===== config.mk =====
export PLATFORM = asap7
export DESIGN_NAME = imem_port_arbiter_flat
export DESIGN_NICKNAME = d
export VERILOG_FILES = /design/src/rtl/imem_port_arbiter_if.sv /design/src/rtl/imem_port_arbiter.sv /design/src/flat_wrapper.sv
export SDC_FILE = /design/constraint.sdc
export NUM_CORES = 1
export LEC_CHECK = 0
export BUFFER_PORTS_ARGS = -buffer_cell BUFx2_ASAP7_75t_R
export CORE_MARGIN = 1.2
export CORE_UTILIZATION = 34
export CORNER = BC
export DETAILED_ROUTE_END_ITERATION = 8
export PLACE_DENSITY = 0.57
export SETUP_SLACK_MARGIN = 5.0
export SLEW_MARGIN = 10
export SYNTH_ARGS = -nofsm -noshare
export SYNTH_HDL_FRONTEND = slang
export SYNTH_SLANG_ARGS = --single-unit

===== constraint.sdc =====
# times in ps, capacitances in fF
create_clock -name clk -period 222 [get_ports clk]
set_input_delay 44.4 -clock clk [delete_from_list [all_inputs] [get_ports clk]]
set_output_delay 44.4 -clock clk [all_outputs]
set_load 1 [all_outputs]

===== src/rtl/imem_port_arbiter_if.sv =====
// Request/response bundle between the IF stage, the boot loader, the
// arbiter and the byte-wide instruction memory.
interface imem_port_arbiter_if #(
  parameter int ADDR_W = 16
);
  logic              fetch_req;
  logic [31:0]       fetch_addr;
  logic              fetch_ack;
  logic [31:0]       fetch_inst;
  logic              ld_req;
  logic [ADDR_W-1:0] ld_addr;
  logic [7:0]        ld_data;
  logic              ld_ack;
  logic [ADDR_W-1:0] mem_addr;
  logic              mem_we;
  logic [7:0]        mem_wdata;
  logic [7:0]        mem_rdata;
  logic              busy;

  modport slave (
    input  fetch_req, fetch_addr, ld_req, ld_addr, ld_data, mem_rdata,
    output fetch_ack, fetch_inst, ld_ack, mem_addr, mem_we, mem_wdata, busy
  );

  modport master (
    output fetch_req, fetch_addr, ld_req, ld_addr, ld_data, mem_rdata,
    input  fetch_ack, fetch_inst, ld_ack, mem_addr, mem_we, mem_wdata, busy
  );
endinterface


===== src/rtl/imem_port_arbiter.sv =====
// Shares a single-port byte memory between 4-beat big-endian instruction
// fetches and single-byte loader writes, with round-robin or loader priority.
module imem_port_arbiter #(
  parameter int ADDR_W = 16,
  parameter bit RR_EN  = 1'b1
) (
  input logic clk,
  input logic rst,
  imem_port_arbiter_if.slave bus
);
  typedef enum logic [1:0] {IDLE, RD, ACK, WR} state_e;

  state_e            state_q;
  logic [1:0]        beat_q;
  logic [ADDR_W-1:0] base_q;
  logic [ADDR_W-1:0] mem_addr_q;
  logic [7:0]        wdata_q;
  logic              we_q;
  logic              fetch_ack_q;
  logic              ld_ack_q;
  logic [23:0]       asm_q;
  logic [31:0]       inst_q;
  logic              last_fetch_q;

  logic              grant_fetch;
  logic              grant_ld;
  logic [1:0]        beat_nxt;
  logic [ADDR_W-1:0] rd_addr_nxt;
  logic              unused_addr;

  // Tie: round-robin hands the port to whoever did not win last time.
  always_comb begin
    grant_fetch = bus.fetch_req && (!bus.ld_req || (RR_EN && !last_fetch_q));
    grant_ld    = bus.ld_req && !grant_fetch;
    beat_nxt    = beat_q + 2'd1;
    rd_addr_nxt = base_q + ADDR_W'(beat_nxt);
  end

  assign unused_addr = ^bus.fetch_addr;

  always_ff @(posedge clk) begin
    if (!rst) begin
      state_q      <= IDLE;
      beat_q       <= '0;
      base_q       <= '0;
      mem_addr_q   <= '0;
      wdata_q      <= '0;
      we_q         <= 1'b0;
      fetch_ack_q  <= 1'b0;
      ld_ack_q     <= 1'b0;
      asm_q        <= '0;
      inst_q       <= '0;
      last_fetch_q <= 1'b0;
    end else begin
      fetch_ack_q <= 1'b0;
      ld_ack_q    <= 1'b0;
      we_q        <= 1'b0;
      case (state_q)
        IDLE: begin
          mem_addr_q <= '0;
          wdata_q    <= '0;
          if (grant_fetch) begin
            base_q       <= bus.fetch_addr[ADDR_W-1:0];
            mem_addr_q   <= bus.fetch_addr[ADDR_W-1:0];
            beat_q       <= '0;
            last_fetch_q <= 1'b1;
            state_q      <= RD;
          end else if (grant_ld) begin
            mem_addr_q   <= bus.ld_addr;
            wdata_q      <= bus.ld_data;
            we_q         <= 1'b1;
            ld_ack_q     <= 1'b1;
            last_fetch_q <= 1'b0;
            state_q      <= WR;
          end
        end
        RD: begin
          case (beat_q)
            2'd0: asm_q[23:16] <= bus.mem_rdata;
            2'd1: asm_q[15:8]  <= bus.mem_rdata;
            2'd2: asm_q[7:0]   <= bus.mem_rdata;
            default: ;
          endcase
          if (beat_q == 2'd3) begin
            // Last byte goes straight into the word, no extra cycle.
            inst_q      <= {asm_q, bus.mem_rdata};
            fetch_ack_q <= 1'b1;
            mem_addr_q  <= '0;
            beat_q      <= '0;
            state_q     <= ACK;
          end else begin
            beat_q     <= beat_nxt;
            mem_addr_q <= rd_addr_nxt;
          end
        end
        ACK: state_q <= IDLE;
        WR: begin
          mem_addr_q <= '0;
          wdata_q    <= '0;
          state_q    <= IDLE;
        end
        default: state_q <= IDLE;
      endcase
    end
  end

  assign bus.fetch_ack  = fetch_ack_q;
  assign bus.fetch_inst = inst_q;
  assign bus.ld_ack     = ld_ack_q;
  assign bus.mem_addr   = mem_addr_q;
  assign bus.mem_we     = we_q;
  assign bus.mem_wdata  = wdata_q;
  assign bus.busy       = (state_q != IDLE);
endmodule


===== src/flat_wrapper.sv =====
// flat-port wrapper written by rule: the top's interface ports become plain ports
module imem_port_arbiter_flat 
#(
  parameter int ADDR_W = 16,
  parameter bit RR_EN  = 1'b1
)
  (clk, rst, bus_fetch_req, bus_fetch_addr, bus_ld_req, bus_ld_addr, bus_ld_data, bus_mem_rdata, bus_fetch_ack, bus_fetch_inst, bus_ld_ack, bus_mem_addr, bus_mem_we, bus_mem_wdata, bus_busy);
  imem_port_arbiter_if #(.ADDR_W(ADDR_W)) bus_i ();
  input logic clk;
  input logic rst;
  input wire logic [$bits(bus_i.fetch_req)-1:0] bus_fetch_req;
  input wire logic [$bits(bus_i.fetch_addr)-1:0] bus_fetch_addr;
  input wire logic [$bits(bus_i.ld_req)-1:0] bus_ld_req;
  input wire logic [$bits(bus_i.ld_addr)-1:0] bus_ld_addr;
  input wire logic [$bits(bus_i.ld_data)-1:0] bus_ld_data;
  input wire logic [$bits(bus_i.mem_rdata)-1:0] bus_mem_rdata;
  output wire logic [$bits(bus_i.fetch_ack)-1:0] bus_fetch_ack;
  output wire logic [$bits(bus_i.fetch_inst)-1:0] bus_fetch_inst;
  output wire logic [$bits(bus_i.ld_ack)-1:0] bus_ld_ack;
  output wire logic [$bits(bus_i.mem_addr)-1:0] bus_mem_addr;
  output wire logic [$bits(bus_i.mem_we)-1:0] bus_mem_we;
  output wire logic [$bits(bus_i.mem_wdata)-1:0] bus_mem_wdata;
  output wire logic [$bits(bus_i.busy)-1:0] bus_busy;
  assign bus_i.fetch_req = bus_fetch_req;
  assign bus_i.fetch_addr = bus_fetch_addr;
  assign bus_i.ld_req = bus_ld_req;
  assign bus_i.ld_addr = bus_ld_addr;
  assign bus_i.ld_data = bus_ld_data;
  assign bus_i.mem_rdata = bus_mem_rdata;
  assign bus_fetch_ack = bus_i.fetch_ack;
  assign bus_fetch_inst = bus_i.fetch_inst;
  assign bus_ld_ack = bus_i.ld_ack;
  assign bus_mem_addr = bus_i.mem_addr;
  assign bus_mem_we = bus_i.mem_we;
  assign bus_mem_wdata = bus_i.mem_wdata;
  assign bus_busy = bus_i.busy;
  imem_port_arbiter #(.ADDR_W(ADDR_W), .RR_EN(RR_EN)) u_core (.clk(clk), .rst(rst), .bus(bus_i));
endmodule

===== asap7_excerpts/config.mk =====
# Excerpt of asap7/config.mk
# The design's config.mk overrides what is set with ?=.
export DONT_USE_CELLS          = *x1p*_ASAP7* *xp*_ASAP7*
export DONT_USE_CELLS          += SDF* ICG*
export IO_PLACER_H             ?= M4
export IO_PLACER_V             ?= M5
export MIN_ROUTING_LAYER       ?= M2
export MIN_CLK_ROUTING_LAYER   ?= M4
export MAX_ROUTING_LAYER       ?= M7

===== asap7_excerpts/tech.lef =====
# Excerpt of asap7/lef/asap7_tech_1x_201209.lef
LAYER M2
  TYPE ROUTING ;
  DIRECTION HORIZONTAL ;
  WIDTH 0.018 ;
  PITCH 0.045 0.036 ;
END M2
LAYER M3
  TYPE ROUTING ;
  DIRECTION VERTICAL ;
  PITCH 0.036 ;
  WIDTH 0.018 ;
END M3
LAYER M4
  TYPE ROUTING ;
  DIRECTION HORIZONTAL ;
  PITCH 0.048 ;
  WIDTH 0.024 ;
END M4
LAYER M5
  TYPE ROUTING ;
  DIRECTION VERTICAL ;
  PITCH 0.048 ;
  WIDTH 0.024 ;
END M5
LAYER M6
  TYPE ROUTING ;
  DIRECTION HORIZONTAL ;
  PITCH 0.064 ;
  WIDTH 0.032 ;
END M6
LAYER M7
  TYPE ROUTING ;
  DIRECTION VERTICAL ;
  PITCH 0.064 ;
  WIDTH 0.032 ;
  TYPE ROUTING ;
  DIRECTION VERTICAL ;
END M7
# Excerpt of asap7/lef/asap7sc7p5t_28_R_1x_220121a.lef
SITE asap7sc7p5t
  CLASS CORE ;
  SIZE 0.054 BY 0.270 ;
END asap7sc7p5t

===== asap7_excerpts/setRC.tcl =====
# Excerpt of asap7/setRC.tcl
# kohm/um and fF/um, for estimates until the routed wires are extracted.
set_layer_rc -layer M2 -resistance 4.62311E-02 -capacitance 1.84542E-01
set_layer_rc -layer M3 -resistance 3.63251E-02 -capacitance 1.53955E-01
set_layer_rc -layer M4 -resistance 2.03083E-02 -capacitance 1.89434E-01
set_layer_rc -layer M5 -resistance 1.93005E-02 -capacitance 1.71593E-01
set_layer_rc -layer M6 -resistance 1.18619E-02 -capacitance 1.76146E-01
set_layer_rc -layer M7 -resistance 1.25311E-02 -capacitance 1.47030E-01
set_wire_rc -signal -resistance 3.23151E-02 -capacitance 1.73323E-01
set_wire_rc -clock -resistance 5.13971E-02 -capacitance 1.44549E-01

===== asap7_excerpts/cells.lib =====
/* Excerpt of the cell library that the flow read, with its values unchanged. Cells: for some kinds
   of gate, the type with the most instances after synthesis of the first run. Some cells of the
   worst setup path after synthesis of the first run are included. Delay tables are given for some
   arcs of that path, cut to the rows and columns near its slews and loads. The other tables are
   samples, cut to their first index points. All files have the units and conditions of the first.
   Everything else is left out. */
/* asap7/lib/NLDM/asap7sc7p5t_INVBUF_RVT_FF_nldm_220122.lib.gz */
library (asap7sc7p5t_INVBUF_RVT_FF_nldm_211120) {
  delay_model : table_lookup;
  capacitive_load_unit (1,ff);
  leakage_power_unit : "1pW";
  time_unit : "1ps";
  voltage_unit : "1V";
  nom_temperature : 0;
  nom_voltage : 0.77;
  operating_conditions (PVT_0P77V_0C) {
    process : 1;
    temperature : 0;
    voltage : 0.77;
  }
  lu_table_template (delay_template_7x7_x1) {
    variable_1 : input_net_transition;
    variable_2 : total_output_net_capacitance;
  }
  cell (BUFx3_ASAP7_75t_R) {
    area : 0.08748;
    pin (Y) {
      direction : output;
      function : "A";
      max_capacitance : 92.16;
      timing () {
        related_pin : "A";
        timing_sense : positive_unate;
        timing_type : combinational;
        cell_rise (delay_template_7x7_x1) {
          index_1 ("10, 20, 40");
          index_2 ("2.88, 5.76, 11.52");
          values ( \
            "14.7776, 17.6644, 22.9715", \
            "17.495, 20.3944, 25.6585", \
            "21.1285, 24.0605, 29.4169" \
          );
        }
      }
    }
    pin (A) {
      direction : input;
      capacitance : 0.693513;
    }
  }
  cell (INVx1_ASAP7_75t_R) {
    area : 0.04374;
    leakage_power () {
      value : 32.6162;
    }
    pin (Y) {
      direction : output;
      function : "!A";
      max_capacitance : 46.08;
      timing () {
        related_pin : "A";
        timing_sense : negative_unate;
        timing_type : combinational;
        cell_rise (delay_template_7x7_x1) {
          index_1 ("20, 40");
          index_2 ("2.88, 5.76");
          values ( \
            "16.0743, 23.6779", \
            "21.4407, 30.6086" \
          );
        }
      }
    }
    pin (A) {
      direction : input;
      capacitance : 0.683716;
    }
  }
}
/* asap7/lib/NLDM/asap7sc7p5t_OA_RVT_FF_nldm_211120.lib.gz */
library (asap7sc7p5t_OA_RVT_FF_nldm_211120) {
  lu_table_template (delay_template_7x7_x1) {
    variable_1 : input_net_transition;
    variable_2 : total_output_net_capacitance;
  }
  power_lut_template (power_template_7x7_x1) {
    variable_1 : input_transition_time;
    variable_2 : total_output_net_capacitance;
  }
  cell (OA211x2_ASAP7_75t_R) {
    area : 0.11664;
    leakage_power () {
      value : 109.87;
    }
    pin (Y) {
      direction : output;
      function : "(A1 * B * C) + (A2 * B * C)";
      max_capacitance : 92.16;
      timing () {
        related_pin : "A2";
        timing_sense : positive_unate;
        timing_type : combinational;
        cell_rise (delay_template_7x7_x1) {
          index_1 ("10, 20, 40");
          index_2 ("1.44, 2.88");
          values ( \
            "20.1129, 22.9737", \
            "22.9453, 25.7867", \
            "27.1119, 30.025" \
          );
        }
      }
      internal_power () {
        related_pin : "C";
        when : "(!A1 * A2 * B)";
        rise_power (power_template_7x7_x1) {
          index_1 ("5, 10");
          index_2 ("1.44, 2.88, 5.76");
          values ( \
            "0.241871, 0.248194, 0.257926", \
            "0.239628, 0.245737, 0.255553" \
          );
        }
      }
    }
    pin (A1) {
      direction : input;
      capacitance : 0.541166;
    }
    pin (A2) {
      direction : input;
      capacitance : 0.570419;
    }
    pin (B) {
      direction : input;
      capacitance : 0.437017;
    }
    pin (C) {
      direction : input;
      capacitance : 0.447261;
    }
  }
}
/* asap7/lib/NLDM/asap7sc7p5t_SEQ_RVT_FF_nldm_220123.lib */
library (asap7sc7p5t_SEQ_RVT_FF_nldm_220123) {
  lu_table_template (delay_template_7x7) {
    variable_1 : input_net_transition;
    variable_2 : total_output_net_capacitance;
  }
  power_lut_template (passive_power_template_7x1) {
    variable_1 : input_transition_time;
  }
  cell (DFFHQNx1_ASAP7_75t_R) {
    area : 0.2916;
    leakage_power () {
      value : 150.698;
    }
    pin (QN) {
      direction : output;
      function : "IQN";
      max_capacitance : 46.08;
      timing () {
        related_pin : "CLK";
        timing_sense : non_unate;
        timing_type : rising_edge;
        cell_fall (delay_template_7x7) {
          index_1 ("5, 10");
          index_2 ("0.72, 1.44, 2.88");
          values ( \
            "32.221, 35.789, 41.5655", \
            "33.746, 37.3171, 43.095" \
          );
        }
      }
    }
    pin (CLK) {
      direction : input;
      capacitance : 0.52201;
      internal_power () {
        when : "(!D * !QN)";
        fall_power (passive_power_template_7x1) {
          index_1 ("5, 10");
          values ( \
            "0.729938, 0.724046" \
          );
        }
      }
    }
    pin (D) {
      direction : input;
      capacitance : 0.62135;
    }
    ff (IQN,IQNN) {
      clocked_on : "CLK";
      next_state : "!D";
    }
  }
}

# The excerpt's cells in the synthesized netlist of the first run
[synth_cells_by_type]
columns = ["cell", "count", "total_area_um2"]
rows = [
  ["DFFHQNx1", 103, 30.035],
  ["OA211x2", 79, 9.215],
  ["INVx1", 74, 3.237],
  ["BUFx3", 7, 0.612],
  ["other types (37)", 257, 26.215],
  ["all cells", 520, 69.313],
]

# Worst setup path after synthesis of the first run, arc by arc
# OpenSTA, ideal clock, no wires.
[synth_launch]
path_type = "register to register"
launch_clk_at_ps = 0.0
[synth_arcs]
columns = ["cell", "arc", "edge_in_out", "input_slew_ps", "fanout", "load_fF", "arc_delay_ps", "out_arrival_ps"]
rows = [
  ["DFFHQNx1", "CLK -> QN", "rise -> fall", 0.0, 4, 2.28, 37.6, 37.6],
  ["INVx1", "A -> Y", "fall -> rise", 21.6, 4, 3.00, 16.8, 54.4],
  ["BUFx3", "A -> Y", "rise -> rise", 22.3, 10, 5.61, 20.7, 75.1],
  ["AND3x1", "B -> Y", "rise -> rise", 14.7, 4, 2.42, 24.2, 99.4],
  ["BUFx3", "A -> Y", "rise -> rise", 18.9, 10, 10.02, 24.0, 123.3],
  ["BUFx3", "A -> Y", "rise -> rise", 23.1, 10, 5.70, 20.9, 144.3],
  ["OA211x2", "A2 -> Y", "rise -> rise", 14.8, 1, 0.62, 19.9, 164.1],
]
[synth_path_end]
arrival_time_ps = 164.1
required_ps = 206.8
path_slack_ps = 42.7

==> results.py, run 1 <==
metrics = {
    "synth": {
        "synthSimpleGateAreaFrac_pct": 18.5,
        "synthDistinctLibCells": 41,
        "yosys.area_share.adder_pct": 0,
        "ys_seq_elements": 103,
        "ys_seq_area_share_pct": 43.3,
        "synth_top_area_cell": "DFFHQNx1",
        "syn_nets": 588,
        "synth.avg_cell_area_um2": 0.133,
        "async_reset_ff_share_pct": 0,
        "synth_compound_area_share_pct": 27.5,
        "synth_flop_cell": "DFFHQNx1",
        "syn-cell-area_um2": 69.3,
        "netlist_top_cells_area": "DFFHQNx1, OA211x2, NAND2x1",
        "synth_cells": 520,
        "yosys.area_share.xor_xnor_pct": 1.18,
        "synth.top_cell.area_share_pct": 43.3,
        "synth_comb_area_leader": "compound AO/OA/AOI/OAI gates",
        "yosys_warnings": 1,
    },
    "setup_path": {
        "reg2reg_to": "u_core.asm_q[1]$_SDFFE_PN0P_",
        "rrSetupSlack_ps": 27,
        "crit_arrival_ps": 163,
        "worst_ep_required_time_ps": 178,
        "r2r.worst_path.cells": 5,
        "crit_type": "reg2out",
        "crit_fanout": 8,
        "worst_setup_path_start_kind": "register",
        "r2r-start": "u_core.beat_q[0]$_SDFFE_PN0P_",
        "end_kind": "primary output",
    },
    "status": {
        "outcome": "complete, no violations",
    },
    "cells_and_area": {
        "syn2layout_area_growth_pct": 17.2,
        "multi_input_comb_area_um2": 32.7,
        "fin_cells": 730,
        "finalNetCount": 689,
        "nFillCells": 984,
        "final_layout_size_suffix_gt1_share_pct": 43.9,
        "diodes": 0,
        "mostFrequentLayoutCell": "BUFx2",
        "ff_latch_area_um2": 30.0,
        "layout_common_cells": "BUFx2, DFFHQNx1, OA211x2",
        "final_area_um2": 81.2,
    },
    "hold_path": {
        "hp-class": "in2reg",
        "hp-start": "bus_ld_data[4]",
        "min_path_cells": 2,
        "min_to": "u_core.bus.mem_wdata[4]$_SDFFE_PN0P_",
    },
    "timing": {
        "rsz0062_at_grt": "false",
        "period_share_pct": 93.3,
        "max_slew_margin_pct": 67.0,
        "min_period_ps": 207,
        "timing.fmax_ghz": 4.83,
        "tightest_slew_ps": 106,
        "finClkSkew_ps": 3.40,
        "setup_viol": 0,
        "fin_setup_tns_ps": 0,
        "finalWorstSetupSlack_ps": 14.9,
        "final_max_slew_viol_count": 0,
        "hold_viol": 0,
    },
    "floorplanning": {
        "initial_core_util_pct": 34.8,
        "rows": 52,
        "die_x_um": 16.7,
        "die_area_um2": 278,
        "die_h_um": 16.7,
        "ios": 128,
        "core_area_um2": 199,
    },
    "clock_tree": {
        "clkTransAtPathRegs_ps": 23,
        "cts_tree": "built",
        "cts.repair_timing.setup_buffer_count": 0,
        "clkLatencyLatePin_ps": 51,
        "htreeDepth": 3,
        "cts_made_buffers": 9,
        "cts_resized": 0,
        "clockBufferDepth": 2,
        "hold_buffers": 0,
        "root_buffer": "BUFx4",
        "cts.sink_count": 103,
    },
    "place": {
        "routabilityCongestion": 0.542,
        "hpwl_mm": 1.13,
        "place_area_um2": 78.8,
        "dp_slack_ps": 21.1,
        "placedCellCount": 714,
        "numPortBuffers": 111,
    },
    "detailed_routing": {
        "vias": 5155,
        "drcViolationCount": 0,
        "drtIter0Drc": 160,
        "wl_mm": 1.56,
        "dr.pass1.iters": 4,
        "viasPerCell": 7.06,
        "ant_nets": 0,
        "wl_per_cell_um": 2.13,
    },
    "global_route": {
        "grt_pass1_vias": 4827,
        "global_route.overflow_total": 0,
        "grt_usage_pct": 6.79,
        "grt_start_max_net_pins": 41,
        "grt_pass1_wl_mm": 2.46,
    },
    "power": {
        "peakVddDrop_uv": 5020,
        "power_density_nw_per_um2": 19200,
        "p_leak_nw": 51.7,
    },
    "run": {
        "cap_violations": 0,
    },
}
==> area by class of cell <==
| cell class | instances | area share, % |
|---|---|---|
| inverters | 75 | 4.09 |
| clock inverters | 4 | 0.862 |
| flip-flops and latches | 103 | 37.0 |
| clock buffers | 12 | 2.10 |
| multi-input cells | 303 | 40.2 |
| well taps | 104 | 3.73 |
| repair buffers | 129 | 12.0 |
==> sequential cells by signal (all words and copies together), names as in the netlist <==
signal / flops
u_core.asm_q: 24
u_core.bus.mem_wdata: 8
u_core.bus.fetch_ack: 1
u_core.last_fetch_q: 1
u_core.bus.mem_addr: 16
u_core.base_q: 16
u_core.bus.fetch_inst: 32
u_core.state_q: 2
u_core.beat_q: 2
u_core.bus.mem_we: 1
==> cells by family after synthesis <==
kind of cell,Yosys count
AO/OA/AOI/OAI,163
XOR/XNOR,5
flip-flops,103
AND/OR/NAND/NOR,135
buffers and inverters,114
==> per-layer routing <==
layer  wire, um  global-route usage (%)  up-vias
M7            0                       0        -
M5           78                    2.55        2
M1            -                       -     2028
M2          673                    15.9     2778
M4          112                    2.25       76
M3          690                    12.6      271
M6            0                       0        0
==> power breakdown <==
part           switching, mW  internal, mW
sequential            0.0355         0.757
combinational          0.135         0.147
clock                  0.268         0.218
total                  0.438          1.12
==> worst max-delay path by stage <==
stage	from	end	slack (ps)	cells after the start
finish	u_core.state_q[1]$_SDFFE_PN0P_	bus_busy	15	3
floorplan	u_core.state_q[0]$_SDFFE_PN0P_	u_core.bus.fetch_inst[10]$_SDFFE_PN0P_	43	6
global placement	bus_ld_req	u_core.bus.mem_addr[12]$_SDFFE_PN0P_	22	7
detailed placement	bus_ld_req	u_core.bus.mem_addr[12]$_SDFFE_PN0P_	21	7
CTS	u_core.state_q[1]$_SDFFE_PN0P_	bus_busy	5	3
global route	u_core.state_q[1]$_SDFFE_PN0P_	bus_busy	6	3
==> worst max-delay path: stages (launching register included) <==
cell      delay, ps
DFFHQNx2         60
BUFx3            23
NAND2x1          13
BUFx2            16
==> metrics by stage <==
stage | utilization [%] | hold slack [ps] | total power, mW
after floorplan | - | 44.9 | 1.04
after global placement | 39.5 | 42.9 | 1.10
after detailed placement | 39.5 | 43.3 | 1.10
after CTS | 40.7 | 3.98 | 1.57
after global routing | 40.7 | 2.15 | 1.61
final | 40.7 | 6.81 | 1.56
==> Yosys cell counts, types with 7 or more instances <==
cell,n
BUFx2,27
DFFHQNx1,103
BUFx3,7
OA21x2,18
AND3x1,10
AO21x1,19
NAND2x1,67
OR3x1,12
OR2x2,11
INVx1,74
AND2x2,7
AND5x1,7
OA211x2,79
AO221x1,16
AO32x1,13
No activity file was read; power rests on OpenSTA's default activity.
==> run 2: changes to the inputs <==
--- a/config.mk
+++ b/config.mk
@@ -5,6 +5,7 @@
 export SDC_FILE = /design/constraint.sdc
 export NUM_CORES = 1
 export LEC_CHECK = 0
+export ABC_AREA = 1
 export BUFFER_PORTS_ARGS = -buffer_cell BUFx2_ASAP7_75t_R
 export CORE_MARGIN = 1.2
 export CORE_UTILIZATION = 34
==> results.py, run 2 <==
metrics = {
    "setup_path": {
        "worst_setup_path_start_kind": "register",
        "r2r-start": "u_core.beat_q[1]$_SDFFE_PN0P_",
        "end_kind": "register",
        "worst_ep_required_time_ps": 264,
        "slowest_delay_ps": 60,
        "crit_fanout": 8,
        "crit_arrival_ps": 246,
        "cp_slowest_cell": "DFFHQNx1",
        "path_common_cell": "OA21x2",
        "critPathLaunch": "u_core.beat_q[1]$_SDFFE_PN0P_",
        "crit_type": "reg2reg",
        "path_cells": "INVx1 -> NAND2x1 -> AND2x2 -> INVx2 -> NOR2x1 -> OA21x2 -> OA21x2",
    },
    "power": {
        "peakVddDrop_uv": 4190,
        "p_leak_nw": 52.5,
        "power_density_nw_per_um2": 18400,
    },
    "global_route": {
        "grt_usage_pct": 6.53,
        "global_route.overflow_total": 0,
        "grt_start_max_net_pins": 58,
        "grt_pass1_wl_mm": 2.39,
        "grt_pass1_vias": 4785,
    },
    "detailed_routing": {
        "drtIter0Drc": 104,
        "viasPerCell": 6.51,
        "wl_m4_um": 93,
        "vias": 4977,
        "ant_nets": 0,
        "dr.pass1.iters": 3,
        "wl_mm": 1.50,
        "drcViolationCount": 0,
        "wl_per_cell_um": 1.96,
        "m2_length_um": 646,
        "wl_m3_um": 683,
    },
    "clock_tree": {
        "clkTransAtPathRegs_ps": 23,
        "clockBufferDepth": 2,
        "cts.sink_count": 103,
        "htreeDepth": 3,
        "cts_tree": "built",
        "clkLatencyLatePin_ps": 51,
        "cts_made_buffers": 9,
        "root_buffer": "BUFx4",
    },
    "synth": {
        "ys_seq_area_share_pct": 42.3,
        "syn-cell-area_um2": 71.0,
        "synth_top_area_cell": "DFFHQNx1",
        "synth_flop_cell": "DFFHQNx1",
        "synth_cells": 553,
        "synth_commonest_cells": "INVx1, DFFHQNx1, OA21x2",
        "yosys_warnings": 1,
        "synth.avg_cell_area_um2": 0.128,
        "async_reset_ff_share_pct": 0,
        "ys_seq_elements": 103,
        "synth.most_common_cell": "INVx1",
        "synth.top_cell.area_share_pct": 42.3,
        "netlist_top_cells_area": "DFFHQNx1, OA21x2, OA211x2",
        "syn_nets": 621,
        "synthDistinctLibCells": 36,
    },
    "floorplanning": {
        "core_area_um2": 202,
        "die_x_um": 16.8,
        "die_area_um2": 284,
        "rows": 52,
        "ios": 128,
        "die_h_um": 16.8,
        "initial_core_util_pct": 35.2,
    },
    "cells_and_area": {
        "syn2layout_area_growth_pct": 16.7,
        "ff_latch_area_um2": 30.0,
        "nFillCells": 1036,
        "mostFrequentLayoutCell": "BUFx2",
        "finalNetCount": 724,
        "final_layout_size_suffix_gt1_share_pct": 45.2,
        "layout_common_cells": "BUFx2, INVx1, DFFHQNx1",
        "largest_reg_flops": 32,
        "multi_input_comb_area_um2": 33.1,
        "diodes": 0,
        "fin_cells": 764,
    },
    "timing": {
        "fin_setup_tns_ps": 0,
        "setup_viol": 0,
        "finalWorstSetupSlack_ps": 17.9,
        "timing.fmax_ghz": 4.90,
        "max_slew_margin_pct": 74.2,
        "rsz0062_at_grt": "false",
        "finClkSkew_ps": 3.31,
        "hold_viol": 0,
        "final_max_slew_viol_count": 0,
        "tightest_slew_ps": 82.5,
        "min_period_ps": 204,
        "period_share_pct": 91.9,
    },
    "hold_path": {
        "hp-start": "bus_ld_data[0]",
        "hp-class": "in2reg",
    },
    "place": {
        "numPortBuffers": 111,
        "dp_slack_ps": 16.9,
        "hpwl_mm": 1.11,
        "placedCellCount": 745,
        "routabilityCongestion": 0.528,
    },
    "run": {
        "cap_violations": 0,
    },
    "status": {
        "outcome": "complete, no violations",
    },
}
[run 2: changes by cell type after synthesis, moves of 9 or more]
cell,change
OA21x2,+64
OR3x1,-12
INVx1,+37
AOI221x1,+9
OR2x2,-10
AO221x1,-9
NAND2x1,-15
OA211x2,-37
AOI21x1,+17
NOR2x1,+9
[run 2: worst paths after layout]
| check | slack, ps | endpoint | depth (start not counted) |
|---|---|---|---|
| setup / recovery | 18 | u_core.bus.mem_addr[4]$_SDFFE_PN0P_ | 7 |
| hold / removal | 4 | u_core.bus.mem_wdata[0]$_SDFFE_PN0P_ | 2 |
| setup reg to reg | 18 | u_core.bus.mem_addr[4]$_SDFFE_PN0P_ | 7 |
| hold reg to reg | 43 | u_core.bus.mem_addr[0]$_SDFFE_PN0P_ | 1 |
[run 2: cells by family after synthesis]
| logic type | share of synthesized area (%) |
|---|---|
| xor+xnor | 0.925 |
| buf+inv | 11.1 |
| simple gates | 14.3 |
| compound gates | 30.9 |
| flops | 42.3 |
| fa+ha+maj | 0.411 |
[run 2: final cells by class]
cell class              count  area share (%)
well taps                 104            3.66
repair buffers            127            11.7
clock inverters             5           0.845
inverters                 115            6.20
multi-input cells         300            39.9
clock buffers              10            1.39
flip-flops and latches    103            36.3
[run 2: per-layer routing]
| metal | part of all wire (%) | vias to the layer above | track usage, % |
|---|---|---|---|
| M5 | 4.9 | 0 | 2.52 |
| M1 | - | 2021 | - |
| M6 | 0 | 0 | 0 |
| M7 | 0 | - | 0 |
| M4 | 6.2 | 74 | 2.00 |
| M3 | 46 | 192 | 12.4 |
| M2 | 43 | 2690 | 15.0 |
[run 2: stage by stage]
step	total power, mW	utilization [%]	hold slack (ps)	cell area [um2]
after CTS	1.53	40.9	0.952	82.5
after detailed placement	1.15	40.0	42.2	80.6
after global routing	1.57	41.0	0.108	82.8
after floorplan	1.08	-	40.7	71.0
final	1.52	41.0	3.52	82.8
after global placement	1.14	40.0	42.6	80.6
[run 2: where the power goes]
| group | switching [mW] | internal [mW] | total, mW | leakage (nW) |
|---|---|---|---|---|
| sequential | 0.0358 | 0.766 | 0.801 | 16.8 |
| combinational | 0.172 | 0.144 | 0.316 | 34.4 |
| clock | 0.258 | 0.146 | 0.404 | 1.30 |
| total | 0.465 | 1.06 | 1.52 | 52.5 |
[run 2: what timing repair did]
item | in CTS | in global routing
hold endpoints to repair | 0 | 4
setup buffers | 0 | 0
gates resized for setup | 0 | 0
hold buffers | 0 | 4
[run 2: worst max-delay path, delay by kind of cell, from the launching register on]
kind	cells	cell delay [ps]
flip-flops	1	60
AND/OR/NAND/NOR	3	55
buffers and inverters	2	45
AO/OA/AOI/OAI	2	33
==> run 3: changes to the inputs <==
--- a/config.mk
+++ b/config.mk
@@ -7,11 +7,12 @@
 export LEC_CHECK = 0
 export ABC_AREA = 1
 export BUFFER_PORTS_ARGS = -buffer_cell BUFx2_ASAP7_75t_R
+export CORE_ASPECT_RATIO = 1.75
 export CORE_MARGIN = 1.2
-export CORE_UTILIZATION = 34
+export CORE_UTILIZATION = 55
 export CORNER = BC
 export DETAILED_ROUTE_END_ITERATION = 8
-export PLACE_DENSITY = 0.57
+export PLACE_DENSITY = 0.83
 export SETUP_SLACK_MARGIN = 5.0
 export SLEW_MARGIN = 10
 export SYNTH_ARGS = -nofsm -noshare
==> results.py, run 3 (synthesized netlist as in run 2, its figures left out) <==
metrics = {
    "place": {
        "placedCellCount": 753,
        "place_area_um2": 81.1,
        "numPortBuffers": 111,
        "hpwl_mm": 1.13,
        "routabilityCongestion": 0.557,
        "dp_slack_ps": 21.2,
    },
    "power": {
        "p_seq_share_pct": 54.1,
        "peakVddDrop_uv": 5290,
        "power_density_nw_per_um2": 17900,
        "power_frac_clock_pct": 24.4,
        "p_leak_nw": 52.5,
        "switching_share_pct": 30.2,
        "power_frac_comb_pct": 21.4,
        "p_total_mw": 1.48,
        "p_sw_uw": 448,
        "intPower_mw": 1.03,
    },
    "setup_path": {
        "end_kind": "register",
        "crit_arrival_ps": 242,
        "worst_ep_required_time_ps": 264,
        "crit_type": "reg2reg",
        "cp_num_buf_inv": 0,
        "worst_setup_path_start_kind": "register",
        "path_common_cell": "OA21x2",
        "slowest_delay_ps": 61,
        "critical_path.top_delay_family": "flip-flops",
        "crit_fanout": 8,
        "path_cells": "XOR2x1 -> MAJx3 -> AND2x4 -> NOR2x1 -> OA21x2 -> OA21x2",
        "cp_slowest_cell": "DFFHQNx1",
    },
    "clock_tree": {
        "cts_tree": "built",
        "cts.repair_timing.setup_buffer_count": 0,
        "clockBufferDepth": 2,
        "cts_resized": 0,
        "root_buffer": "BUFx4",
        "cts.sink_count": 103,
        "hold_buffers": 0,
        "cts_made_buffers": 9,
        "htreeDepth": 3,
        "clkLatencyLatePin_ps": 49,
        "clkTransAtPathRegs_ps": 23,
    },
    "floorplanning": {
        "die_x_um": 11.0,
        "rows": 55,
        "core_area_um2": 127,
        "initial_core_util_pct": 56.0,
        "die_h_um": 17.4,
        "die_area_um2": 191,
        "ios": 128,
    },
    "detailed_routing": {
        "vias": 5024,
        "drcViolationCount": 0,
        "ant_nets": 0,
        "m2_length_um": 460,
        "wl_mm": 1.43,
        "dr.pass1.iters": 4,
        "wl_m4_um": 104,
        "wl_m3_um": 803,
        "drtIter0Drc": 157,
        "viasPerCell": 6.54,
        "wl_per_cell_um": 1.86,
    },
    "cells_and_area": {
        "final_layout_size_suffix_gt1_share_pct": 45.0,
        "mostFrequentLayoutCell": "BUFx2",
        "diodes": 0,
        "ff_latch_area_um2": 30.0,
        "final_core_util_pct": 65.3,
        "final_area_um2": 82.8,
        "largest_reg_flops": 32,
        "layout_common_cells": "BUFx2, INVx1, DFFHQNx1",
        "finalNetCount": 722,
        "nFillCells": 663,
        "fin_cells": 768,
        "syn2layout_area_growth_pct": 16.6,
        "multi_input_comb_area_um2": 33.1,
    },
    "timing": {
        "tightest_slew_ps": 84.2,
        "finClkSkew_ps": 3.05,
        "finalWorstSetupSlack_ps": 22.0,
        "fin_setup_tns_ps": 0,
        "period_share_pct": 90.1,
        "setup_viol": 0,
        "max_slew_margin_pct": 73.7,
        "hold_ws_ps": 3.56,
        "rsz0062_at_grt": "false",
        "min_period_ps": 200,
        "timing.fmax_ghz": 5.00,
        "hold_viol": 0,
        "final_max_slew_viol_count": 0,
    },
    "run": {
        "cap_violations": 0,
    },
    "status": {
        "outcome": "complete, no violations",
    },
    "global_route": {
        "grt_pass1_wl_mm": 2.30,
        "global_route.overflow_total": 0,
        "grt_pass1_vias": 4799,
        "grt_start_max_net_pins": 48,
        "grt_usage_pct": 9.23,
    },
    "hold_path": {
        "hp-class": "in2reg",
    },
}
## run 3: cell types whose count changed in the layout (fill, tap and decap cells not counted)
cell          before  now
CKINVDCx5p33       1    0
CKINVDCx6p67       0    1
INVx6              2    0
BUFx12             1    0
INVx5              0    1
BUFx6f             4    6
BUFx2            115  113
## run 3: final timing paths
path | endpoint | slack [ps] | cells past startpoint | startpoint
worst min-delay path | u_core.bus.mem_wdata[1]$_SDFFE_PN0P_ | 4 | 2 | bus_ld_data[1]
worst min register to register | u_core.bus.fetch_inst[13]$_SDFFE_PN0P_ | 44 | 2 | u_core.asm_q[5]$_SDFFE_PN0P_
worst max-delay path | u_core.bus.mem_addr[4]$_SDFFE_PN0P_ | 22 | 6 | u_core.beat_q[0]$_SDFFE_PN0P_
worst max register to register | u_core.bus.mem_addr[4]$_SDFFE_PN0P_ | 22 | 6 | u_core.beat_q[0]$_SDFFE_PN0P_
## run 3: cell type report
type,instances,share of cell area [%]
Clock buffer,11,1.29
Clock inverter,4,0.722
Inverter,115,6.20
Multi-Input combinational cell,300,40.0
Sequential cell,103,36.3
Tap cell,110,3.88
Timing Repair Buffer,125,11.7
## run 3: power by group through the flow
stage,combinational [mW],clock [mW],sequential (mW)
global route,0.332,0.383,0.805
finish,0.318,0.362,0.802
floorplan,0.253,0,0.823
detailed placement,0.316,0,0.831
CTS,0.318,0.364,0.803
global placement,0.313,0,0.830
## run 3: layer usage
| metal | global-route usage [%] | part of all wire [%] |
|---|---|---|
| M2 | 16.5 | 32 |
| M5 | 2.95 | 4.1 |
| M4 | 3.03 | 7.3 |
| M7 | 0 | 0 |
| M3 | 21.8 | 56 |
| M6 | 0 | 0 |
